`src/rtl/input_fetcher_pkg.sv`:
```
// Shared definitions for the input fetcher: FSM state encoding and frame defaults.
// The width macros normally come from sys_defs.svh; the guarded fallbacks
// below keep this slice self-contained when that header is not on the path.
`ifndef BIN_LEN
`define BIN_LEN 8
`endif
`ifndef INPUT_WIDTH
`define INPUT_WIDTH 4
`endif
`ifndef INPUT_HEIGHT
`define INPUT_HEIGHT 4
`endif

package input_fetcher_pkg;

    typedef enum logic [1:0] {
        IDLE   = 2'd0,
        STREAM = 2'd1,
        DRAIN  = 2'd2,
        DONE   = 2'd3
    } fetch_state_t;

    localparam int DEFAULT_ADDR_W  = 16;
    localparam int DEFAULT_BIN_LEN = `BIN_LEN;
    localparam int DEFAULT_IN_W    = `INPUT_WIDTH;
    localparam int DEFAULT_IN_H    = `INPUT_HEIGHT;

    // Number of values in one default-sized frame.
    localparam int TOTAL_ELEMS = `INPUT_WIDTH * `INPUT_HEIGHT;

endpackage

```
`src/rtl/prefetch_fifo.sv`:
```
// Small synchronous FIFO holding SRAM read data until the consumer takes it.
// Head is read straight from registered storage and forced to zero when
// empty, so the output is clean after reset. Push and pop may coincide.
module prefetch_fifo #(
    parameter int BIN_LEN    = 8,
    parameter int FIFO_DEPTH = 2
) (
    input  logic                              clock,
    input  logic                              reset,
    input  logic                              push,
    input  logic [BIN_LEN-1:0]                push_data,
    input  logic                              pop,
    output logic [BIN_LEN-1:0]                head,
    output logic [$clog2(FIFO_DEPTH+1)-1:0]   occupancy
);

    localparam int PTR_W = (FIFO_DEPTH > 1) ? $clog2(FIFO_DEPTH) : 1;
    localparam int OCC_W = $clog2(FIFO_DEPTH + 1);
    localparam logic [OCC_W-1:0] FULL_OCC = OCC_W'(FIFO_DEPTH);
    localparam logic [PTR_W-1:0] LAST_PTR = PTR_W'(FIFO_DEPTH - 1);

    logic [BIN_LEN-1:0] storage [FIFO_DEPTH];
    logic [PTR_W-1:0]   rd_ptr;
    logic [PTR_W-1:0]   wr_ptr;
    logic               do_pop;

    function automatic logic [PTR_W-1:0] next_ptr(input logic [PTR_W-1:0] ptr);
        return (ptr == LAST_PTR) ? '0 : ptr + PTR_W'(1);
    endfunction

    // A pop on an empty FIFO is meaningless; ignore it.
    assign do_pop = pop && (occupancy != '0);
    assign head   = (occupancy != '0) ? storage[rd_ptr] : '0;

    // Data storage; contents are don't-care while the slot is unoccupied.
    always_ff @(posedge clock) begin
        if (push && !reset) begin
            storage[wr_ptr] <= push_data;
        end
    end

    // Pointers and occupancy; overflow would mean the credit logic is broken.
    always_ff @(posedge clock) begin
        if (reset) begin
            rd_ptr    <= '0;
            wr_ptr    <= '0;
            occupancy <= '0;
        end else begin
            assert (!(push && !do_pop && occupancy == FULL_OCC));
            if (push) begin
                wr_ptr <= next_ptr(wr_ptr);
            end
            if (do_pop) begin
                rd_ptr <= next_ptr(rd_ptr);
            end
            case ({push, do_pop})
                2'b10:   occupancy <= occupancy + OCC_W'(1);
                2'b01:   occupancy <= occupancy - OCC_W'(1);
                default: occupancy <= occupancy;
            endcase
        end
    end

endmodule

```
`src/rtl/input_fetcher.sv`:
```
// Streams one IN_H x IN_W frame from a 1-cycle-latency SRAM in raster order
// to the processing unit. Reads are credit-limited so that FIFO entries plus
// the read in flight never exceed FIFO_DEPTH; with depth 2 this still gives
// one value per cycle while the consumer keeps requesting.
// Handshake: a transfer happens in every cycle with input_req=1 and
// input_ready=1; input_val is the FIFO head during that cycle and the next
// entry (if any) is presented the following cycle.
module input_fetcher
    import input_fetcher_pkg::*;
#(
    parameter int BIN_LEN    = DEFAULT_BIN_LEN,
    parameter int IN_W       = DEFAULT_IN_W,
    parameter int IN_H       = DEFAULT_IN_H,
    parameter int ROW_STRIDE = DEFAULT_IN_W,
    parameter int ADDR_W     = DEFAULT_ADDR_W,
    parameter int FIFO_DEPTH = 2
) (
    input  logic               clock,
    input  logic               reset,
    input  logic               start,
    input  logic [ADDR_W-1:0]  base_addr,
    output logic               mem_rd_en,
    output logic [ADDR_W-1:0]  mem_rd_addr,
    input  logic [BIN_LEN-1:0] mem_rd_data,
    input  logic               input_req,
    output logic [BIN_LEN-1:0] input_val,
    output logic               input_ready,
    output logic               busy,
    output logic               done
);

    localparam int COL_W = $clog2(IN_W + 1);
    localparam int ROW_W = $clog2(IN_H + 1);
    localparam int OCC_W = $clog2(FIFO_DEPTH + 1);
    localparam logic [COL_W-1:0]  LAST_COL = COL_W'(IN_W - 1);
    localparam logic [ROW_W-1:0]  LAST_ROW = ROW_W'(IN_H - 1);
    // Jump from the last column of one row to column 0 of the next.
    localparam logic [ADDR_W-1:0] ROW_STEP = ADDR_W'(ROW_STRIDE - IN_W + 1);

    fetch_state_t      state;
    logic [COL_W-1:0]  col;
    logic [ROW_W-1:0]  row;
    logic [ADDR_W-1:0] addr_q;
    logic              inflight;
    logic              pop;
    logic              last_issue;
    logic              drain_empty;
    logic [OCC_W-1:0]  occupancy;

    assign input_ready = (occupancy != '0);
    assign pop         = input_req && input_ready;
    assign busy        = (state != IDLE);
    assign done        = (state == DONE);
    assign mem_rd_addr = addr_q;
    assign last_issue  = (row == LAST_ROW) && (col == LAST_COL);

    // Issue only while a credit is free, counting the slot a pop releases now.
    assign mem_rd_en = !reset && (state == STREAM) &&
                       ((int'(occupancy) + int'(inflight) - int'(pop)) < FIFO_DEPTH);

    // Frame is finished once nothing is in flight and the FIFO empties this cycle.
    assign drain_empty = !inflight &&
                         ((occupancy == '0) || (occupancy == OCC_W'(1) && pop));

    // Control FSM: IDLE -> STREAM -> DRAIN -> DONE -> IDLE.
    always_ff @(posedge clock) begin
        if (reset) begin
            state <= IDLE;
        end else begin
            case (state)
                IDLE:    if (start) state <= STREAM;
                STREAM:  if (mem_rd_en && last_issue) state <= DRAIN;
                DRAIN:   if (drain_empty) state <= DONE;
                DONE:    state <= IDLE;
                default: state <= IDLE;
            endcase
        end
    end

    // Running address plus row/col position; advances once per issued read.
    always_ff @(posedge clock) begin
        if (reset) begin
            addr_q <= '0;
            row    <= '0;
            col    <= '0;
        end else if (state == IDLE && start) begin
            addr_q <= base_addr;
            row    <= '0;
            col    <= '0;
        end else if (mem_rd_en) begin
            if (col == LAST_COL) begin
                col    <= '0;
                row    <= row + ROW_W'(1);
                addr_q <= addr_q + ROW_STEP;
            end else begin
                col    <= col + COL_W'(1);
                addr_q <= addr_q + ADDR_W'(1);
            end
        end
    end

    // Marks that the SRAM returns data this cycle; cleared on reset so late data is dropped.
    always_ff @(posedge clock) begin
        if (reset) begin
            inflight <= 1'b0;
        end else begin
            inflight <= mem_rd_en;
        end
    end

    prefetch_fifo #(
        .BIN_LEN    (BIN_LEN),
        .FIFO_DEPTH (FIFO_DEPTH)
    ) u_fifo (
        .clock     (clock),
        .reset     (reset),
        .push      (inflight),
        .push_data (mem_rd_data),
        .pop       (pop),
        .head      (input_val),
        .occupancy (occupancy)
    );

endmodule

```
`config.mk`:
```
export PLATFORM = asap7
export DESIGN_NAME = input_fetcher
export DESIGN_NICKNAME = d
export VERILOG_FILES = /design/src/rtl/input_fetcher_pkg.sv /design/src/rtl/prefetch_fifo.sv /design/src/rtl/input_fetcher.sv
export SDC_FILE = /design/constraint.sdc
export NUM_CORES = 1
export LEC_CHECK = 0
export BUFFER_PORTS_ARGS = -buffer_cell BUFx2_ASAP7_75t_R
export CORE_MARGIN = 2.5
export CORE_UTILIZATION = 57
export CORNER = BC
export CTS_BUF_LIST = BUFx4_ASAP7_75t_R BUFx8_ASAP7_75t_R
export CTS_CLUSTER_DIAMETER = 20
export DETAILED_ROUTE_END_ITERATION = 7
export GPL_ROUTABILITY_DRIVEN = 0
export GPL_TIMING_DRIVEN = 0
export PLACE_DENSITY = 0.83
export SLEW_MARGIN = 5
export SYNTH_ARGS = -nofsm -noshare
export SYNTH_HDL_FRONTEND = slang
export SYNTH_SLANG_ARGS = --single-unit
export TNS_END_PERCENT = 50
```
`constraint.sdc`:
```
# times in ps, capacitances in fF
create_clock -name clock -period 240 [get_ports clock]
set_clock_uncertainty 15 [all_clocks]
set_input_delay 0 -clock clock [delete_from_list [all_inputs] [get_ports clock]]
set_output_delay 0 -clock clock [all_outputs]
set_load 1 [all_outputs]
```
## Yosys cells after proc, flatten, opt, wreduce, memory -nomap -nowiden

Memories as Yosys holds them, arrays and structs flattened. A register that Yosys moved wholly into a read port is not among the register bits.
Index checks and enable logic that the tools add are counted.

- Mux-type cells: 15
- Reduce and logical (&&, ||, !) cells: 22
- Equality and inequality tests: 11
- Order comparisons: 1
- Add/sub/neg operators: 9

Operators with widths:

| operator | number |
|---|---|
| 2-to-1 mux 16 bit | 2 |
| adder 16 x 1 -> 16 bit (second input constant) | 1 |
| logical AND 1 bit | 10 |
| 2-to-1 mux 8 bit | 1 |
| case mux 2 bit (4 select lines) | 1 |
| nonzero test 2 bit | 4 |
| adder 3 x 1 -> 3 bit (second input constant) | 2 |
| equality test 2 x 1 -> 1 bit (second input constant) | 3 |
| equality test 2 bit (second input constant) | 3 |
| equality test 3 x 2 -> 1 bit (second input constant) | 2 |
| 2-to-1 mux 1 bit | 6 |
| 2-to-1 mux 2 bit | 3 |
| logical NOT 2 bit | 2 |
| < comparator 4 x 3 -> 1 bit (second input constant) | 1 |
| inequality test 2 bit (second input constant) | 2 |
| case mux 2 bit (2 select lines) | 1 |
| subtractor 3 x 1 -> 4 bit | 1 |
| adder 2 x 1 -> 3 bit | 1 |
| 2-to-1 mux 3 bit | 1 |
| AND reduction 3 bit | 1 |
| adder 1 bit (second input constant) | 2 |
| adder 2 x 1 -> 2 bit (second input constant) | 1 |
| logical NOT 1 bit | 2 |
| inequality test 2 x 1 -> 1 bit (second input constant) | 1 |
| 4 further kinds | 4 |

- Bits in writable memories: 16
- Flip-flop bits (word level): 29
- Output and inout port bits: 28
- Word-level logic and storage cells: 67
- Input bits: 28
- Memories kept: 1

Memories:

| memory | words | bits a word | rd ports | clocked after memory_dff | write ports | line | source |
|---|---|---|---|---|---|---|---|
| u_fifo.storage | 2 | 8 | 1 | 1 | 1 | prefetch_fifo.sv:22 | `logic [BIN_LEN-1:0] storage [FIFO_DEPTH];` |

## Longest topological paths before layout

Gate-level depths: netlist of run 1.

- Word-level depth: 8
- Gate-level depth with buffers: 7

## Cells and area by module

Synthesis of run 1 repeated with hierarchy kept, for this count alone.

- Cell total of the unflattened synthesis: 287
- Area total of the unflattened synthesis: 35.182 um^2

Modules (own cells, without submodules):

| module | sequential area each (um^2) | area each (um^2) | times used | cells an instance |
|---|---|---|---|---|
| input_fetcher | 7.290 | 21.126 | 1 | 180 |
| prefetch_fifo | 6.124 | 14.055 | 1 | 107 |

## Least setup slack after synthesis of run 1

No wires, ideal clock.

- Kind: register to register
- From: register addr_q[0] (netlist: mem_rd_addr[0])
- To: register addr_q[7] (netlist: mem_rd_addr[7])
- Arrival: 180.1 ps
- Clock period less this slack: 210.3 ps
- Stages on the path, launching flop included: 6
- Data required time: 209.8 ps
- Library setup time: 15.2 ps
- Setup slack: 29.7 ps
- Cells stage by stage: DFFHQNx1 -> OR4x2 -> OR2x6 -> OR5x1 -> NAND3x1 -> OA211x2

- Cells in the longest elaborated chain, start to end: 3

RTL lines:

| element | line | source |
|---|---|---|
| start: declaration | input_fetcher.sv:43 | `logic [ADDR_W-1:0] addr_q;` |
| start signal: assignment | input_fetcher.sv:87 | `addr_q <= base_addr;` |
| start signal: assignment | input_fetcher.sv:94 | `addr_q <= addr_q + ROW_STEP;` |
| start signal: assignment | input_fetcher.sv:97 | `addr_q <= addr_q + ADDR_W'(1);` |
| adder 16 x 1 -> 16 bit | input_fetcher.sv:94, input_fetcher.sv:97 |  |
| 2-to-1 mux 16 bit | input_fetcher.sv:90 | `end else if (mem_rd_en) begin` |
| 2-to-1 mux 16 bit | input_fetcher.sv:86 | `end else if (state == IDLE && start) begin` |

No other way between the ends. The select of a mux whose other input is x is not followed.
A chain may end at the register's enable or synchronous reset.

## Worst setup path after layout of run 1

- From: register addr_q[5] (netlist: mem_rd_addr[5])
- To: register addr_q[12] (netlist: mem_rd_addr[12])

The elaborated chain is that of the path after synthesis.

==> impl_metrics.yaml, run 1 <==
routing:
  route.detailed.vias_per_inst: 6.51
  drc: 0
  drt-initial-drc-count: 131
  wl_per_cell_um: 1.80
  detail_route_antenna_nets: 0
  route.vias.total: 3340
  totalWireLength_um: 923
  drt_first_pass_iters: 4
yosys:
  synthesis.instances: 278
  post_synth_top_flop: "DFFHQNx1_ASAP7_75t_R"
  synth_commonest_cells: "46 x DFFHQNx1_ASAP7_75t_R, 37 x INVx1_ASAP7_75t_R, 24 x NAND2x1_ASAP7_75t_R, 23 x NOR2x1_ASAP7_75t_R, 20 x AO21x1_ASAP7_75t_R"
  synth-seq-area-share: 0.391
  synth.top_cell.area_share: 0.391
  yosysMostFrequentCell: "DFFHQNx1_ASAP7_75t_R"
  synthDominantAreaCellType: "DFFHQNx1_ASAP7_75t_R"
  ys_types: 35
  syn_area_um2: 34.3
  ys_async_sr_fraction: 0
  syn-num-nets: 306
  ys_ff_latch: 46
  synth-warning-count: 1
  avgSynthCellArea_um2: 0.124
  ys_top_cells_by_area: "DFFHQNx1_ASAP7_75t_R 39%, NAND2x1_ASAP7_75t_R 6.1%, NOR2x1_ASAP7_75t_R 5.9%"
finish:
  instances_no_fill: 513
  fin_area_um2: 49.3
  layout.nets: 484
  flow.area_growth_from_synthesis_pct: 43.6
  antenna_cells_inserted: 0
  final_layout_size_suffix_gt1_frac: 0.549
setup_path:
  worst-endpoint-arrival_ps: 256
  worstSetupStartpointType: "flop"
  slowest_delay_ps: 53
  cp_max_fo: 6
  crit_family: "simple AND/OR/NAND/NOR gates"
  timing.critical_path.cells: "OR4x1 -> NOR2x1 -> AND5x1 -> AO32x1 -> BUFx2 -> AO32x1 -> BUFx2"
  worstReg2RegEnd: "mem_rd_addr[12]"
  worstPathRequired_ps: 261
  endpoint_kind: "flop"
  crit_start: "mem_rd_addr[5]"
  worst_r2r_path_depth: 7
  reg2reg_from: "mem_rd_addr[5]"
  cp_slowest_cell: "DFFHQNx2_ASAP7_75t_R"
  setup.reg_to_reg.worst_slack_ps: 5
  worst-setup-path-type: "flop to flop"
  crit_buf_inv: 2
min_path:
  min-delay-path-class: "primary input to flop"
  holdPathStages: 7
  whs_endpoint: "mem_rd_addr[15]"
  hold_start: "base_addr[15]"
pwr:
  comb_power_share: 0.291
  power.internal_uw: 538
  power_frac_clock: 0.202
  max-vdd-ir-drop_mv: 4.30
  p_switching_uw: 213
  power_per_cell_area_nw_per_um2: 15200
  static-leakage-power_nw: 31.0
  netSwitchingFraction: 0.283
  seqPwrFrac: 0.507
placed_design:
  portBuffers: 55
  post-place-cells: 389
  placed_area_um2: 40.0
  hpwlAfterDp_um: 580
clock_tree:
  clock_latency_on_the_worst_skew_pair_ps: 43
  ctsHtreeMaxLevel: 2
  cts_tree: "done"
  cts-root-buf: "BUFx4_ASAP7_75t_R"
  path_clk_slew_ps: 20
  clock_path_buffers: 2
  cts_sinks: 46
  cts_made_buffers: 5
timing:
  final-hold-violation-count: 0
  setup_violations: 0
  timing.max_slew.rel_slack: 0.839
  max_freq_mhz: 4250
  layout_min_cycle_time_ps: 235
  hold_ws_ps: 0.500
  slew_violations: 0
  totalNegativeSetupSlack_ps: 0
  final.period_utilization: 0.981
  worst_pin_slew_ps: 51.4
  rsz0062_at_grt: "no"
global_routing:
  grt_pass1_wl_um: 1430
  grt_usage: 0.0663
  vias_in_the_first_global_route: 3017
  maximum_number_of_pins_on_one_net_before_global_route_repair: 15
  grt-ovfl-total: 0
die:
  die-area_um2: 163
  initial_core_util: 0.588
  die_height_um: 12.8
  fp.coreArea_um2: 58.4
  placementRows: 28
  die_x_um: 12.8
  io_pins: 56
job:
  cap_violations: 0
run_status:
  status: "finished clean"
routing by layer:
layer	part of all wire	global-route usage	vias up	wire length, µm
M1	-	-	1311	-
M2	0.32	0.131	1733	298
M3	0.51	0.142	240	473
M4	0.11	0.0198	56	99
M5	0.056	0.0271	0	52
M6	0	0	0	0
M7	0	0	-	0
layout make-up:
cell class	instances	area [µm²]
Fill cell	248	9.07
Buffer	15	1.25
Sequential cell	46	13.5
Multi-Input combinational cell	180	18.1
Clock buffer	5	0.510
Tap cell	56	1.63
Timing Repair Buffer	171	12.6
Inverter	37	1.62
Clock inverter	3	0.190
stage by stage:
stage | utilization | power, mW | worst slack (ps)
after global placement | 0.685 | 0.541 | 19.1
after global routing | 0.845 | 0.771 | 0.261
after CTS | 0.824 | 0.743 | 0.107
after detailed placement | 0.685 | 0.544 | 18.3
final | 0.845 | 0.751 | 4.54
after floorplan | - | 0.508 | 29.7
tightest hold or removal path, stage by stage:
cell and delay [ps]:
BUFx2_ASAP7_75t_R 11, BUFx2_ASAP7_75t_R 12, BUFx2_ASAP7_75t_R 13, AOI22x1_ASAP7_75t_R 7, BUFx2_ASAP7_75t_R 13, OAI22x1_ASAP7_75t_R 5, BUFx2_ASAP7_75t_R 12
state kept, by name (all words and copies together) (netlist names), named ones only:
name	cells
mem_rd_addr	16
row	3
u_fifo.storage	16
u_fifo.rd_ptr	1
u_fifo.occupancy	2
col	3
inflight	1
u_fifo.wr_ptr	1
state	2
what timing repair did:
item | in CTS | in global routing
hold buffers | 102 | 9
hold endpoints to repair | 40 | 9
setup buffers | 0 | 5
endpoints found under the setup margin | 0 | 5
resized for setup | 0 | 3
layout by cell type, fill, tap and decap left out, types with 9 or more instances in the layout:
master,instances
OA211x2_ASAP7_75t_R,12
NOR2x1_ASAP7_75t_R,23
OR3x1_ASAP7_75t_R,14
AO21x1_ASAP7_75t_R,20
AND3x1_ASAP7_75t_R,12
AND2x2_ASAP7_75t_R,9
NAND2x1_ASAP7_75t_R,24
DFFHQNx1_ASAP7_75t_R,43
OA21x2_ASAP7_75t_R,19
BUFx2_ASAP7_75t_R,176
INVx1_ASAP7_75t_R,37
cell families after synthesis:
group / synth area share
xor+xnor: 0.0234
compound gates: 0.219
simple gates: 0.283
flops: 0.391
buf+inv: 0.0837
worst max path at each step:
stage,depth (start not counted),to
detailed placement,7,mem_rd_addr[5]
CTS,6,mem_rd_en
global placement,7,mem_rd_addr[2]
finish,7,mem_rd_addr[12]
floorplan,5,mem_rd_addr[7]
global route,7,mem_rd_addr[13]
power by group through the flow:
stage / Combinational [mW] / Sequential (mW) / Clock (mW)
2_1_floorplan: 0.120 / 0.388 / 0
3_3_place_gp: 0.151 / 0.390 / 0
3_5_place_dp: 0.153 / 0.391 / 0
4_1_cts: 0.209 / 0.380 / 0.153
5_1_grt: 0.228 / 0.383 / 0.161
6_report: 0.218 / 0.380 / 0.152
Power figures use the tool's default switching activity.
==> inputs of run 2 (changes only) <==
Settings changed: CORE_UTILIZATION 57 to 51, PLACE_DENSITY 0.83 to 0.79.
Clock period 240 ps to 210 ps, I/O delays scaled along.
==> run 2 against run 1 <==
Net effect:
- the run now ends with hold timing unresolved
- critical path type unchanged
- cell count grew 0.97%
- critical endpoint is now state[0]
- flip-flop and latch count unchanged
- combinational power is 16% higher
==> impl_metrics.yaml, run 2 (synthesized netlist as in run 1, its figures left out) <==
setup_path:
  worst-setup-path-type: "flop to flop"
  cp_max_fo: 6
  worst-endpoint-arrival_ps: 236
  worstReg2RegEnd: "state[0]"
  setup.reg_to_reg.worst_slack_ps: 1
  worstSetupStartpointType: "flop"
  critical_path.endpoint: "state[0]"
  worstPathRequired_ps: 237
  reg2reg_from: "state[1]"
  crit_start: "state[1]"
  worst_r2r_path_depth: 6
  endpoint_kind: "flop"
die:
  die_x_um: 13.2
  fp.coreArea_um2: 63.8
  initial_core_util: 0.538
  placementRows: 29
  io_pins: 56
  die_height_um: 13.2
  die-area_um2: 174
finish:
  final_layout_size_suffix_gt1_frac: 0.565
  antenna_cells_inserted: 0
  layout.cells.most_common: "BUFx2_ASAP7_75t_R"
  multi_input_comb_area_um2: 18.3
  fill_cells: 313
  fin_util: 0.785
  mostFrequentLayoutCells: "169 x BUFx2_ASAP7_75t_R, 42 x DFFHQNx1_ASAP7_75t_R, 36 x INVx1_ASAP7_75t_R"
  flow.area_growth_from_synthesis_pct: 46.0
  layout.nets: 488
  register_area_um2: 13.5
job:
  cap_violations: 0
clock_tree:
  cts-root-buf: "BUFx4_ASAP7_75t_R"
  cts_sinks: 46
  path_clk_slew_ps: 18
  clock_path_buffers: 2
  cts_tree: "done"
  ctsHtreeMaxLevel: 2
  clock_latency_on_the_worst_skew_pair_ps: 42
  cts_made_buffers: 5
run_status:
  status: "complete, but fails checks"
  violations: "hold timing"
timing:
  hold_ws_ps: -0.105
  slew_violations: 0
  setup_violations: 0
  rsz0062_at_grt: "yes"
  worst_pin_slew_ps: 49.3
  max_freq_mhz: 4790
  timing.max_slew.rel_slack: 0.846
  final-hold-violation-count: 1
  final.period_utilization: 0.994
  final_critical_path_setup_slack_ps: 1.23
  layout_min_cycle_time_ps: 209
routing:
  route.vias.total: 3236
  drt-initial-drc-count: 106
  route.detailed.vias_per_inst: 6.25
  drt_first_pass_iters: 6
  totalWireLength_um: 902
  wl_per_cell_um: 1.74
  drc: 0
  detail_route_antenna_nets: 0
global_routing:
  grt_usage: 0.0609
  grt.m2_usage: 0.126
  global_route.usage.m3: 0.128
  grt-ovfl-total: 0
  grt_pass1_wl_um: 1410
  grt.m4_usage: 0.0175
  gr-max-usage-layer: "M3"
  vias_in_the_first_global_route: 3041
  maximum_number_of_pins_on_one_net_before_global_route_repair: 13
pwr:
  static-leakage-power_nw: 32.1
  power_per_cell_area_nw_per_um2: 17300
  total_power_uw: 865
  max-vdd-ir-drop_mv: 4.80
placed_design:
  portBuffers: 55
  detailedPlace.worstSlack_ps: -12.0
  hpwlAfterDp_um: 581
min_path:
  min-delay-path-class: "primary input to flop"
## run 2: per-layer routing
| metal | vias up | wire length, µm | share of wire |
|---|---|---|---|
| M4 | 49 | 87 | 0.096 |
| M2 | 1654 | 319 | 0.35 |
| M1 | 1318 | - | - |
| M7 | - | 0 | 0 |
| M3 | 215 | 447 | 0.50 |
| M6 | 0 | 0 | 0 |
| M5 | 0 | 47 | 0.052 |
## run 2: how the worst min path moves through the flow
stage             startpoint               to  slack, ps  depth (start not counted)
3_3_place_gp   base_addr[15]  mem_rd_addr[15]        0.7                          3
2_1_floorplan  base_addr[15]  mem_rd_addr[15]        -13                          2
5_1_grt                reset           row[2]        0.6                          5
3_5_place_dp   base_addr[15]  mem_rd_addr[15]        0.7                          3
6_report               reset           row[2]       -0.1                          5
4_1_cts        base_addr[13]  mem_rd_addr[13]        -12                          5
## run 2: layout make-up
class	count	share of cell area
plain buffers	15	0.0262
flip-flops and latches	46	0.269
clock buffers	7	0.0143
inverters	37	0.0326
multi-input cells	180	0.365
repair buffers	175	0.259
well taps	58	0.0337
## run 2: critical path: stages (launching register included)
cell and delay (ps):
DFFHQNx1_ASAP7_75t_R 40, BUFx6f_ASAP7_75t_R 15, INVx1_ASAP7_75t_R 7, OR3x2_ASAP7_75t_R 32
OR4x1_ASAP7_75t_R 38, OR3x1_ASAP7_75t_R 30, OA211x2_ASAP7_75t_R 28
## run 2: through the flow
stage | hold slack (ps) | TNS [ps] | instance area, µm² | instances
after detailed placement | 0.706 | -73.5 | 40.0 | 391
after CTS | -11.6 | 0 | 48.9 | 507
after global routing | 0.563 | -0.195 | 50.1 | 518
after global placement | 0.733 | -63.0 | 40.0 | 391
final | -0.105 | 0 | 50.1 | 518
after floorplan | -13.3 | 0 | 34.3 | 278
## run 2: timing repair
action / in CTS / in global routing
hold buffers: 102 / 2
hold endpoints to repair: 40 / 2
endpoints found under the setup margin: 11 / 9
pin swaps: 1 / 4
gates resized for setup: 7 / 3
setup buffers: 7 / 9
## run 2: power by group
| part | switching [mW] | total (mW) | internal [mW] |
|---|---|---|---|
| Combinational | 0.0952 | 0.252 | 0.157 |
| Sequential | 0.0366 | 0.434 | 0.397 |
| Clock | 0.0994 | 0.179 | 0.0798 |
| Total | 0.231 | 0.865 | 0.634 |
==> inputs of run 3 (changes only) <==
Settings changed: CORE_MARGIN 2.5 to 2.
==> run 3 against run 2 <==
Net effect:
- the run now ends clean
- flip-flop and latch count unchanged
- clock-buffer cell count down 2
- setup slack better by 2.8 ps
- non-clock buffer count up 2
- worst hold slack better by 0.27 ps
- critical path depth down 1
- fmax up 1.3%
- cell count up 0.58%
- cell area up 0.49%
- highest routed layer unchanged
- critical endpoint unchanged
- power up 0.99%
- via count up 4.2%
==> impl_metrics.yaml, run 3 (synthesized netlist as in run 1, its figures left out) <==
run_status:
  status: "finished clean"
timing:
  timing.max_slew.rel_slack: 0.843
  worst_pin_slew_ps: 50.3
  layout_min_cycle_time_ps: 206
  final_critical_path_setup_slack_ps: 4.00
  slew_violations: 0
  setup_violations: 0
  final-hold-violation-count: 0
  final.period_utilization: 0.981
  max_freq_mhz: 4850
die:
  die_height_um: 12.2
  placementRows: 29
  initial_core_util: 0.541
  die_x_um: 12.2
  io_pins: 56
  die-area_um2: 149
  fp.coreArea_um2: 63.4
pwr:
  power.internal_uw: 621
  seqPwrFrac: 0.495
  max-vdd-ir-drop_mv: 4.69
  static-leakage-power_nw: 32.2
  power_frac_clock: 0.213
  netSwitchingFraction: 0.289
  p_switching_uw: 253
  comb_power_share: 0.293
  power_per_cell_area_nw_per_um2: 17300
placed_design:
  portBuffers: 55
  post-place-cells: 391
  hpwlAfterDp_um: 565
  detailedPlace.worstSlack_ps: -11.6
clock_tree:
  cts-root-buf: "BUFx4_ASAP7_75t_R"
  clock_latency_on_the_worst_skew_pair_ps: 44
  clock_path_buffers: 2
  cts_made_buffers: 5
  cts_sinks: 46
  ctsHtreeMaxLevel: 2
  cts_tree: "done"
  path_clk_slew_ps: 22
setup_path:
  timing.critical_path.cells: "BUFx6f -> OR3x2 -> OR4x1 -> OR3x1 -> OA211x2"
  cp_slowest_cell: "DFFHQNx2_ASAP7_75t_R"
  crit_family: "simple AND/OR/NAND/NOR gates"
  worst-endpoint-arrival_ps: 235
  worstPathRequired_ps: 239
  crit_buf_inv: 1
  endpoint_kind: "flop"
  slowest_delay_ps: 47
  worst-setup-path-type: "flop to flop"
  cp_max_fo: 6
  worstSetupStartpointType: "flop"
global_routing:
  grt.m4_usage: 0.0183
  grt_usage: 0.0700
  maximum_number_of_pins_on_one_net_before_global_route_repair: 16
  vias_in_the_first_global_route: 3057
  grt_pass1_wl_um: 1390
  grt-ovfl-total: 0
  global_route.usage.m3: 0.145
  gr-max-usage-layer: "M2"
  grt.m2_usage: 0.153
finish:
  multi_input_comb_area_um2: 18.3
  final_layout_size_suffix_gt1_frac: 0.570
  layout.nets: 490
  fill_cells: 272
  register_area_um2: 13.5
  antenna_cells_inserted: 0
  mostFrequentLayoutCells: "172 x BUFx2_ASAP7_75t_R, 42 x DFFHQNx1_ASAP7_75t_R, 35 x INVx1_ASAP7_75t_R"
  instances_no_fill: 521
  layout.cells.most_common: "BUFx2_ASAP7_75t_R"
  flow.area_growth_from_synthesis_pct: 46.7
routing:
  drt_first_pass_iters: 4
  route.detailed.vias_per_inst: 6.47
  drc: 0
  wl_per_cell_um: 1.79
  totalWireLength_um: 931
  drt-initial-drc-count: 100
  route.vias.total: 3372
  detail_route_antenna_nets: 0
min_path:
  min-delay-path-class: "primary input to flop"
job:
  cap_violations: 0
-- run 3: worst min-delay path, stage by stage --
cell	delay (ps)
BUFx2_ASAP7_75t_R	10
BUFx2_ASAP7_75t_R	12
BUFx2_ASAP7_75t_R	12
BUFx2_ASAP7_75t_R	12
AO32x1_ASAP7_75t_R	12
AO32x1_ASAP7_75t_R	14
-- run 3: through the flow --
stage / hold slack, ps / area [µm²] / utilization / power, mW / TNS [ps]
2_1_floorplan: -13.3 / 34.3 / - / 0.580 / 0
3_3_place_gp: 0.861 / 40.0 / 0.631 / 0.619 / -54.2
3_5_place_dp: 1.25 / 40.0 / 0.631 / 0.621 / -72.0
4_1_cts: -22.6 / 49.1 / 0.774 / 0.859 / 0
5_1_grt: 0.444 / 50.4 / 0.794 / 0.894 / -0.523
6_report: 0.165 / 50.4 / 0.794 / 0.874 / 0
-- run 3: what timing repair did --
item,4_1_cts,5_1_grt
hold endpoints to repair,40,3
setup buffers,6,9
pin swaps,2,4
endpoints found under the setup margin,10,9
hold buffers,102,5
gates resized for setup,7,6
-- run 3: layout make-up --
cell class,instances,area share
plain buffers,15,0.0260
clock buffers,5,0.0101
clock inverters,3,0.00492
inverters,37,0.0327
multi-input cells,180,0.364
flip-flops and latches,46,0.267
well taps,58,0.0336
repair buffers,177,0.262
-- run 3: final timing paths --
kind / startpoint / slack [ps] / endpoint / depth (start not counted)
min reg2reg: u_fifo.storage[1][6] / 31 / u_fifo.storage[1][6] / 2
max: state[0] / 4 / state[0] / 5
min: base_addr[12] / 0.2 / mem_rd_addr[12] / 6
max reg2reg: state[0] / 4 / state[0] / 5
-- run 3: layer usage --
layer	vias to the layer above	wire length [µm]
M1	1323	-
M2	1742	342
M3	254	455
M4	53	90
M5	0	42
M6	0	0
M7	-	0
-- run 3: power groups by stage --
stage / clock (mW) / combinational [mW] / sequential, mW
after global routing: 0.193 / 0.266 / 0.435
after floorplan: 0 / 0.137 / 0.443
after global placement: 0 / 0.173 / 0.446
after CTS: 0.185 / 0.241 / 0.433
final: 0.186 / 0.256 / 0.432
after detailed placement: 0 / 0.175 / 0.447
